===== src/rtl/counter_pkg.sv =====
// Shared types and defaults for the multimode counter slice.
// Latency: n/a (types and constants only).
// Backpressure: n/a.
//
// Contents: count_mode_t encodes the 2-bit mode pin; DEFAULT_* are the
// parameter defaults used by the counter and its prescaler.
package counter_pkg;

  localparam int DEFAULT_WIDTH      = 8;
  localparam int DEFAULT_PRESCALE_W = 4;

  // mode[1] selects saturate behaviour, mode[0] selects counting down.
  typedef enum logic [1:0] {
    CM_UP_WRAP   = 2'b00,
    CM_DOWN_WRAP = 2'b01,
    CM_UP_SAT    = 2'b10,
    CM_DOWN_SAT  = 2'b11
  } count_mode_t;

endpackage


===== src/rtl/tick_prescaler.sv =====
// Clock-enable divider: emits one tick every prescale+1 enabled cycles.
// Latency: tick is combinational from the divider state and en.
// Backpressure: none; en low freezes the divider, clr restarts it.
//
// Ports:
//   clk, rst      clock, asynchronous active-high reset
//   en            advance the divider this cycle
//   clr           synchronous restart of the divider (wins over en)
//   prescale      divide ratio minus one
//   tick          high in the cycle the counter should step
module tick_prescaler #(
  parameter int PRESCALE_W = counter_pkg::DEFAULT_PRESCALE_W
) (
  input  logic                  clk,
  input  logic                  rst,
  input  logic                  en,
  input  logic                  clr,
  input  logic [PRESCALE_W-1:0] prescale,
  output logic                  tick
);

  logic [PRESCALE_W-1:0] pdiv_q, pdiv_d;

  // Equality (not >=) is deliberate: lowering prescale below the current
  // divider value lets it roll through the full range before the next tick.
  assign tick = en && (pdiv_q == prescale);

  always_comb begin
    pdiv_d = pdiv_q;
    if (clr || tick) begin
      pdiv_d = '0;
    end else if (en) begin
      pdiv_d = pdiv_q + PRESCALE_W'(1);
    end
  end

  always_ff @(posedge clk or posedge rst) begin
    if (rst) begin
      pdiv_q <= '0;
    end else begin
      pdiv_q <= pdiv_d;
    end
  end

endmodule


===== src/rtl/multimode_counter.sv =====
// Up/down, wrap/saturate counter with modulo limit, load and prescaled enable.
// Latency: count and tc update on the edge ending a tick or load cycle.
// Backpressure: none; en gates stepping, load overrides everything.
//
// Ports:
//   clk, rst      clock, asynchronous active-high reset
//   en            count enable (feeds the prescaler)
//   mode          count_mode_t encoding of direction and wrap/saturate
//   load,load_val synchronous load of the count, restarts the prescaler
//   limit         top of the count range 0..limit
//   prescale      count steps once every prescale+1 enabled cycles
//   count         registered count
//   tc            registered one-cycle terminal-count pulse
//   sat           saturate mode sitting on its boundary
module multimode_counter
  import counter_pkg::*;
#(
  parameter int WIDTH      = DEFAULT_WIDTH,
  parameter int PRESCALE_W = DEFAULT_PRESCALE_W
) (
  input  logic                  clk,
  input  logic                  rst,
  input  logic                  en,
  input  logic [1:0]            mode,
  input  logic                  load,
  input  logic [WIDTH-1:0]      load_val,
  input  logic [WIDTH-1:0]      limit,
  input  logic [PRESCALE_W-1:0] prescale,
  output logic [WIDTH-1:0]      count,
  output logic                  tc,
  output logic                  sat
);

  localparam logic [WIDTH-1:0] ONE = WIDTH'(1);

  logic [WIDTH-1:0] count_q, count_d;
  logic             tc_q, tc_d;
  logic             tick;
  logic [WIDTH-1:0] inc, dec, boundary;
  count_mode_t      mode_e;

  tick_prescaler #(
    .PRESCALE_W (PRESCALE_W)
  ) u_prescaler (
    .clk      (clk),
    .rst      (rst),
    .en       (en),
    .clr      (load),
    .prescale (prescale),
    .tick     (tick)
  );

  assign mode_e   = count_mode_t'(mode);
  assign inc      = count_q + ONE;
  assign dec      = count_q - ONE;
  assign boundary = mode[0] ? '0 : limit;

  always_comb begin
    count_d = count_q;
    tc_d    = 1'b0;
    if (load) begin
      count_d = load_val;
    end else if (tick) begin
      case (mode_e)
        CM_UP_WRAP: begin
          // >= also catches a loaded value above limit.
          if (count_q >= limit) begin
            count_d = '0;
            tc_d    = 1'b1;
          end else begin
            count_d = inc;
          end
        end
        CM_DOWN_WRAP: begin
          if (count_q == '0) begin
            count_d = limit;
            tc_d    = 1'b1;
          end else begin
            count_d = dec;
          end
        end
        CM_UP_SAT: begin
          // Holding at (or above) limit never re-pulses tc.
          if (count_q >= limit) begin
            count_d = limit;
          end else begin
            count_d = inc;
            tc_d    = (inc == limit);
          end
        end
        CM_DOWN_SAT: begin
          if (count_q != '0) begin
            count_d = dec;
            tc_d    = (dec == '0);
          end
        end
      endcase
    end
  end

  always_ff @(posedge clk or posedge rst) begin
    if (rst) begin
      count_q <= '0;
      tc_q    <= 1'b0;
    end else begin
      count_q <= count_d;
      tc_q    <= tc_d;
    end
  end

  assign count = count_q;
  assign tc    = tc_q;
  assign sat   = mode[1] && (count_q == boundary);

endmodule

===== config.mk =====
export PLATFORM = asap7
export DESIGN_NAME = multimode_counter
export DESIGN_NICKNAME = d
export VERILOG_FILES = /design/src/rtl/counter_pkg.sv /design/src/rtl/tick_prescaler.sv /design/src/rtl/multimode_counter.sv
export SDC_FILE = /design/constraint.sdc
export NUM_CORES = 1
export LEC_CHECK = 0
export BUFFER_PORTS_ARGS = -buffer_cell BUFx2_ASAP7_75t_R
export CORE_ASPECT_RATIO = 1.25
export CORE_MARGIN = 1
export CORE_UTILIZATION = 30
export CORNER = BC
export CTS_CLUSTER_SIZE = 40
export DETAILED_ROUTE_END_ITERATION = 10
export GPL_ROUTABILITY_DRIVEN = 0
export GPL_TIMING_DRIVEN = 0
export PLACE_DENSITY = 0.47
export SYNTH_ARGS = -nofsm -noshare
export SYNTH_HDL_FRONTEND = slang
export SYNTH_HIERARCHICAL = 1
export SYNTH_MINIMUM_KEEP_SIZE = 0
export SYNTH_SLANG_ARGS = --single-unit

===== constraint.sdc =====
# times in ps, capacitances in fF
create_clock -name clk -period 350 [get_ports clk]
set_clock_uncertainty 20 [all_clocks]
set_input_delay 70 -clock clk [delete_from_list [all_inputs] [get_ports clk]]
set_output_delay 70 -clock clk [all_outputs]
set_load 10 [all_outputs]

==> results of run 1 <==
[worst max path at each step]
stage / start / to / slack (ps) / cells after the start
final: u_prescaler/pdiv_q[2] / count[4] / 43 / 11
after global placement: prescale[2] / count[4] / 18 / 12
after detailed placement: prescale[2] / count[4] / 16 / 12
after CTS: u_prescaler/pdiv_q[2] / count[4] / 44 / 11
after floorplan: prescale[2] / count[4] / 53 / 11
after global routing: u_prescaler/pdiv_q[2] / count[4] / 35 / 11
[sequential cells by signal, indices dropped and copies added (netlist names)]
register / flops
tc: 1
u_prescaler/pdiv_q: 4
count: 8
[worst register-to-register path, delay by kind of cell, from the launching register on]
family	cells	stage delay (ps)
AOI/OAI and AO/OA	5	100
xor gates and xnor gates	1	19
buffers and inverters	3	63
DFF	1	53
and+or+nand+nor	2	52
[logic make-up (layout without fill, tap and decap cells)]
| kind of cell | after synthesis | in the layout | synth area share |
|---|---|---|---|
| xor+xnor | 19 | 19 | 0.125 |
| compound gates | 66 | 66 | 0.320 |
| fa+ha+maj | 1 | 1 | 0.00534 |
| buf+inv | 42 | 79 | 0.103 |
| other cells | 2 | 13 | 0.00356 |
| simple gates | 60 | 60 | 0.242 |
| flops | 13 | 13 | 0.201 |
[metrics by stage]
| step | area, µm² | hold WS, ps | std cells | setup slack (ps) |
|---|---|---|---|---|
| 5_1_grt | 29.9 | 17.8 | 325 | 35.3 |
| 2_1_floorplan | 25.0 | 33.1 | 214 | 52.6 |
| 3_5_place_dp | 29.6 | 35.2 | 321 | 16.2 |
| 3_3_place_gp | 29.6 | 35.2 | 321 | 17.6 |
| 4_1_cts | 29.9 | 18.3 | 325 | 43.6 |
| 6_report | 29.9 | 18.9 | 325 | 42.6 |
[power by group]
group | internal, W | switching, W
clock network | 0.0000152 | 0.0000195
registers | 0.0000514 | 0.00000775
logic | 0.0000908 | 0.000105
total | 0.000157 | 0.000132
[layer usage]
layer | wire (µm) | share of wire
M2 | 251 | 0.40
M5 | 15 | 0.024
M3 | 321 | 0.51
M4 | 43 | 0.068
M6 | 0 | 0
M7 | 0 | 0
[cells in the final DEF (no fill, tap or decap), types with 8 or more instances in the layout]
cell type     n
AND3x1        9
BUFx2        41
XNOR2x2      14
AND2x2        8
AO21x1       13
DFFASRHQNx1  13
AND4x1        8
OR3x1         8
OA21x2       18
INVx1        28
TIEHIx1      13
[final cells by class]
type,count,area [µm²],area share
tie cells,13,0.569,0.0190
inverters,28,1.22,0.0410
multi-input cells,146,17.0,0.569
plain buffers,14,1.31,0.0439
flip-flops and latches,13,4.93,0.165
well taps,74,2.16,0.0722
clock buffers,4,0.292,0.00975
repair buffers,33,2.41,0.0804
==> impl_results.md, run 1 <==
* Via-to-Cell Ratio at 6.37
* Netlist cell types at 42
* Worst r2r src: u_prescaler/pdiv_q[2]
* Slowest CP cell: DFFASRHQNx1
* Worst Hold Class: in -> async
* FF-to-FF setup slack at 43 ps
* Reg2reg path depth at 11
* Slew Limit Fails at 0
* Total CTS buffers at 3
* Skew-Pair Late Insertion Delay at 31 ps
* Crit-path leading delay family: compound AO/OA/AOI/OAI gates
* Largest net degree at the start of global routing at 11
* Yosys top cell by area: DFFASRHQNx1
* Tmin final at 307 ps
* Yosys warning count at 33
* DRT Pass-1 Iters at 2
* # nets final at 278
* M4 usage at 0.0142
* DRT iter0 DRCs at 76
* Post-CTS sizing at 0
* Clock-pin slew on the worst setup and hold paths at 19 ps
* DR DRC count at 0
* IO Count at 36
* Worst Tran Pin Value at 61.9 ps
* Pleak at 16.4 nW
* IO buf count at 33
* Fillers at 483
* Share of cells above drive strength 1 at 0.458
* Tot Pwr at 0.000290 W
* Final Util at 0.372
* Routed Antenna Nets at 0
* Fin. Hold Viols at 0
* Clock tree buffer depth at 2
* Worst Path Arrival at 317 ps
* DP Wirelength at 495 µm
* Top cells by area, synth: DFFASRHQNx1 (20%), XNOR2x2 (9.1%), OA21x2 (7.5%), INVx1 (5.0%), AO21x1 (4.6%)
* Buf/Inv on CP at 3
* Worst vdd ir at 1.51 mV
* Crit path largest cell delay at 53 ps
* Starting Density at 0.306
* Setup CP Type: reg -> reg
* GR Util M3 at 0.135
* Postcts setup bufs at 0
* Routed wire length at 632 µm
* Syn avg cell area at 0.121 µm²
* Final Cycle Share at 0.878
* Root buffer cell: BUFx2
* Site Rows at 37
* Wire per inst at 1.94 µm
* Post-synthesis instance area at 24.6 µm²
* Register bit total from synthesis at 13
* Main synth FF type: DFFASRHQNx1
* Critical path endpoint category: flop
* Top-count cell post-synth: INVx1
* M2 Resource Use GR at 0.141
* Async set or reset register ratio after synthesis at 1.00
* CTS Sinks at 13
* Critical path required time at 360 ps
* Crit path max fanout at 10
* Via count at 2071
* Area of the core at 80.4 µm²
* DIE WIDTH at 10.1 µm
* GRT overflow at 0
* Worst slew margin at 0.807
* H-tree levels at 1
* Commonest cells post-synth: INVx1 (28), OA21x2 (18), XNOR2x2 (14), AO21x1 (13), DFFASRHQNx1 (13)
* Max_cap viols at 0
* Layout Area Growth over Synthesis at 21.7%
* Die height at 12.1 µm
* Final setup fails at 0
* Grt peak-use layer: M2
* Worst R2R End: count[4]
* First-pass GRT wire length at 984 µm
* Vias in the first global route at 1972
* TNS Setup at 0 ps
* Critical Path Start Type: flop
* Fmax at 3250 MHz
* Gate count after technology mapping at 203
* Synth top area share at 0.201
* Total GRT Usage at 0.0636
* Hold_buf cts at 0
* RSZ-0062 raised after global routing: false
* Diodes inserted at 0
* Seq/Total Area, Yosys at 0.201
* CTS tree: done
* Pwr dens at 9690 mW/mm²
* Outcome: complete, no violations
* CP Cell Sequence: XNOR2x1, AO221x1, OR4x1, INVx1, INVx1, AO31x2, AND2x2, BUFx3, AO21x1, AO221x1, OA21x2
* DIE AREA at 122 µm²
Power figures use the tool's default switching activity.
==> run 2: changes to the inputs <==
--- a/config.mk
+++ b/config.mk
@@ -5,6 +5,7 @@
 export SDC_FILE = /design/constraint.sdc
 export NUM_CORES = 1
 export LEC_CHECK = 0
+export ABC_AREA = 1
 export BUFFER_PORTS_ARGS = -buffer_cell BUFx2_ASAP7_75t_R
 export CORE_ASPECT_RATIO = 1.25
 export CORE_MARGIN = 1
@@ -14,7 +15,7 @@
 export DETAILED_ROUTE_END_ITERATION = 10
 export GPL_ROUTABILITY_DRIVEN = 0
 export GPL_TIMING_DRIVEN = 0
-export PLACE_DENSITY = 0.47
+export PLACE_DENSITY = 0.46
 export SYNTH_ARGS = -nofsm -noshare
 export SYNTH_HDL_FRONTEND = slang
 export SYNTH_HIERARCHICAL = 1
==> run 2 against run 1 <==
Synthesized area increased by 27%; synthesized cell count increased by 31%; highest routed layer unchanged; first-iteration DRC count decreased by 64%; maximum frequency decreased by 9.2%; setup slack got worse by 31 ps; non-clock buffer count unchanged.
==> impl_results.md, run 2 <==
* Outcome: complete, no violations (unchanged)
* Fin. Hold Viols at 0 (unchanged)
* Final setup fails at 0 (unchanged)
* Site Rows at 41 (was 37)
* Total CTS buffers at 3 (unchanged)
* # nets final at 341 (was 278)
* Via-to-Cell Ratio at 5.68 (was 6.37)
* Root buffer cell: BUFx4 (was BUFx2)
* Top cells by area, synth: OAI21x1 (20%), DFFASRHQNx1 (16%), NAND2x1 (11%), NOR2x1 (7.6%), NAND2x2 (6.6%) (was DFFASRHQNx1 (20%), XNOR2x2 (9.1%), OA21x2 (7.5%), INVx1 (5.0%), AO21x1 (4.6%))
* CTS Sinks at 13 (unchanged)
* Netlist cell types at 34 (was 42)
* H-tree levels at 1 (unchanged)
* Starting Density at 0.310 (was 0.306)
* Comb power frac at 0.738 (was 0.676)
* Net Switching at 0.000235 W (was 0.000132 W)
* Worst Hold Class: in -> async (unchanged)
* Syn avg cell area at 0.117 µm² (was 0.121 µm²)
* Worst slew margin at 0.783 (was 0.807)
* Clock-pin slew on the worst setup and hold paths at 14 ps (was 19 ps)
* Async set or reset register ratio after synthesis at 1.00 (unchanged)
* Slowest CP cell: DFFASRHQNx1 (unchanged)
* Synth top area share at 0.202 (was 0.201)
* Tmin final at 338 ps (was 307 ps)
* Crit-path leading delay family: simple AND/OR/NAND/NOR gates (was compound AO/OA/AOI/OAI gates)
* Slew Limit Fails at 0 (unchanged)
* Cell-internal power at 0.000203 W (was 0.000157 W)
* Final Cycle Share at 0.967 (was 0.878)
* Crit path max fanout at 9 (was 10)
* Setup CP Type: reg -> out (was reg -> reg)
* Critical path endpoint category: primary output (was flop)
* Crit path largest cell delay at 43 ps (was 53 ps)
* Commonest cells post-synth: OAI21x1 (54), NAND2x1 (39), INVx1 (28), NOR2x1 (27), NAND2x2 (14) (was INVx1 (28), OA21x2 (18), XNOR2x2 (14), AO21x1 (13), DFFASRHQNx1 (13))
* Sw Share at 0.537 (was 0.457)
* Postcts setup bufs at 0 (unchanged)
* IO Count at 36 (unchanged)
* Max_cap viols at 0 (unchanged)
* CP Cell Sequence: BUFx6f, NAND2x2, NOR2x2, NAND2x2, NOR2x2, NAND2x2, AND2x4, INVx1, AND3x1, BUFx2 (was XNOR2x1, AO221x1, OR4x1, INVx1, INVx1, AO31x2, AND2x2, BUFx3, AO21x1, AO221x1, OA21x2)
* Seq/Total Area, Yosys at 0.158 (was 0.201)
* Largest net degree at the start of global routing at 11 (unchanged)
* Post-CTS sizing at 0 (unchanged)
* Critical Path Start Type: flop (unchanged)
* DIE AREA at 149 µm² (was 122 µm²)
* Yosys warning count at 33 (unchanged)
* IO buf count at 33 (unchanged)
* Clock share of power at 0.100 (was 0.120)
* Diodes inserted at 0 (unchanged)
* DIE WIDTH at 11.1 µm (was 10.1 µm)
* DRT Pass-1 Iters at 2 (unchanged)
* Gate count after technology mapping at 266 (was 203)
* Largest register FFs at 8 (unchanged)
* Worst Path Arrival at 248 ps (was 317 ps)
* Skew-Pair Late Insertion Delay at 37 ps (was 31 ps)
* Share of power burned in registers at 0.162 (was 0.204)
* Top-count cell post-synth: OAI21x1 (was INVx1)
* Routed Antenna Nets at 0 (unchanged)
* RSZ-0062 raised after global routing: false (unchanged)
* Fmax at 2960 MHz (was 3250 MHz)
* Commonest non-fill, non-tap cells in the layout: OAI21x1 (54), BUFx2 (39), NAND2x1 (39) (was BUFx2 (41), INVx1 (28), OA21x2 (18))
* Layout Area Growth over Synthesis at 18.2% (was 21.7%)
* Register bit total from synthesis at 13 (unchanged)
* Clock tree buffer depth at 2 (unchanged)
* Routed wire length at 682 µm (was 632 µm)
* Main synth FF type: DFFASRHQNx1 (unchanged)
* Worst Tran Pin Value at 69.4 ps (was 61.9 ps)
* Via count at 2248 (was 2071)
* DR DRC count at 0 (unchanged)
* Fillers at 562 (was 483)
* Buf/Inv on CP at 3 (unchanged)
* CTS tree: done (unchanged)
* Vias in the first global route at 2300 (was 1972)
* Critical path required time at 260 ps (was 360 ps)
* Most used cell, CP: NAND2x2
* Pleak at 19.9 nW (was 16.4 nW)
* Post-synthesis instance area at 31.1 µm² (was 24.6 µm²)
* Hold_buf cts at 0 (unchanged)
* DRT iter0 DRCs at 27 (was 76)
* Worst vdd ir at 2.20 mV (was 1.51 mV)
* Pwr dens at 11900 mW/mm² (was 9690 mW/mm²)
* Placement Setup Slack at 54.9 ps (was 16.2 ps)
* Final WS setup at 11.6 ps (was 42.6 ps)
* GRT overflow at 0 (unchanged)
* First-pass GRT wire length at 1130 µm (was 984 µm)
* Yosys top cell by area: OAI21x1 (was DFFASRHQNx1)
* Share of cells above drive strength 1 at 0.331 (was 0.458)
* Area of the core at 100 µm² (was 80.4 µm²)
* TNS Setup at 0 ps (unchanged)
* Wire per inst at 1.72 µm (was 1.94 µm)
* Commonest non-fill, non-tap cell in the layout: OAI21x1 (was BUFx2)
* Total GRT Usage at 0.0606 (was 0.0636)
* Die height at 13.4 µm (was 12.1 µm)
* DP Wirelength at 585 µm (was 495 µm)
run 2: stage by stage:
step / utilization / power [W] / hold WS, ps / cells / area (µm²)
after global routing: 0.366 / 0.000458 / 12.9 / 396 / 36.8
after global placement: 0.363 / 0.000397 / 29.3 / 392 / 36.4
after floorplan: - / 0.000358 / 27.2 / 277 / 31.6
final: 0.366 / 0.000437 / 12.4 / 396 / 36.8
after detailed placement: 0.363 / 0.000398 / 29.4 / 392 / 36.4
after CTS: 0.366 / 0.000444 / 11.9 / 396 / 36.8
run 2: power by group through the flow:
stage	registers [W]	logic, W	clock network, W
floorplan	0.0000711	0.000287	0
global placement	0.0000718	0.000325	0
detailed placement	0.0000717	0.000326	0
CTS	0.0000708	0.000326	0.0000464
global route	0.0000716	0.000338	0.0000479
finish	0.0000707	0.000323	0.0000440
run 2: path summary, 6_finish.rpt:
kind | start | endpoint | slack, ps | cells past startpoint
setup / recovery | count[1] | sat | 12 | 10
hold reg to reg | u_prescaler/pdiv_q[0] | u_prescaler/pdiv_q[0] | 30 | 1
hold / removal | rst | u_prescaler/pdiv_q[0] | 12 | 2
max in group asynchronous | rst | count[2] | 271 | 2
setup reg to reg | count[1] | count[7] | 103 | 11
min in group clk | u_prescaler/pdiv_q[0] | u_prescaler/pdiv_q[0] | 30 | 1
run 2: layout make-up:
class / count / area [µm²] / area share
multi-input cells: 203 / 23.1 / 0.628
flip-flops and latches: 13 / 4.93 / 0.134
repair buffers: 33 / 2.41 / 0.0654
well taps: 82 / 2.39 / 0.0650
inverters: 34 / 1.62 / 0.0440
plain buffers: 14 / 1.41 / 0.0384
tie cells: 13 / 0.569 / 0.0155
clock buffers: 4 / 0.379 / 0.0103
run 2: logic make-up (layout without fill, tap and decap cells):
logic type / Yosys count / count (layout) / synth area share
AO/OA/AOI/OAI: 80 / 80 / 0.294
buffers and inverters: 48 / 85 / 0.0974
AND/OR/NAND/NOR: 112 / 112 / 0.390
other: 2 / 13 / 0.00281
flip-flops: 13 / 13 / 0.158
XOR/XNOR: 11 / 11 / 0.0585
run 2: layer usage:
layer	wire, µm	up-vias	track usage
M7	0	-	0
M6	0	0	0
M5	22	0	0.0214
M4	26	21	0.0106
M3	359	59	0.127
M2	274	1238	0.134
M1	-	930	-
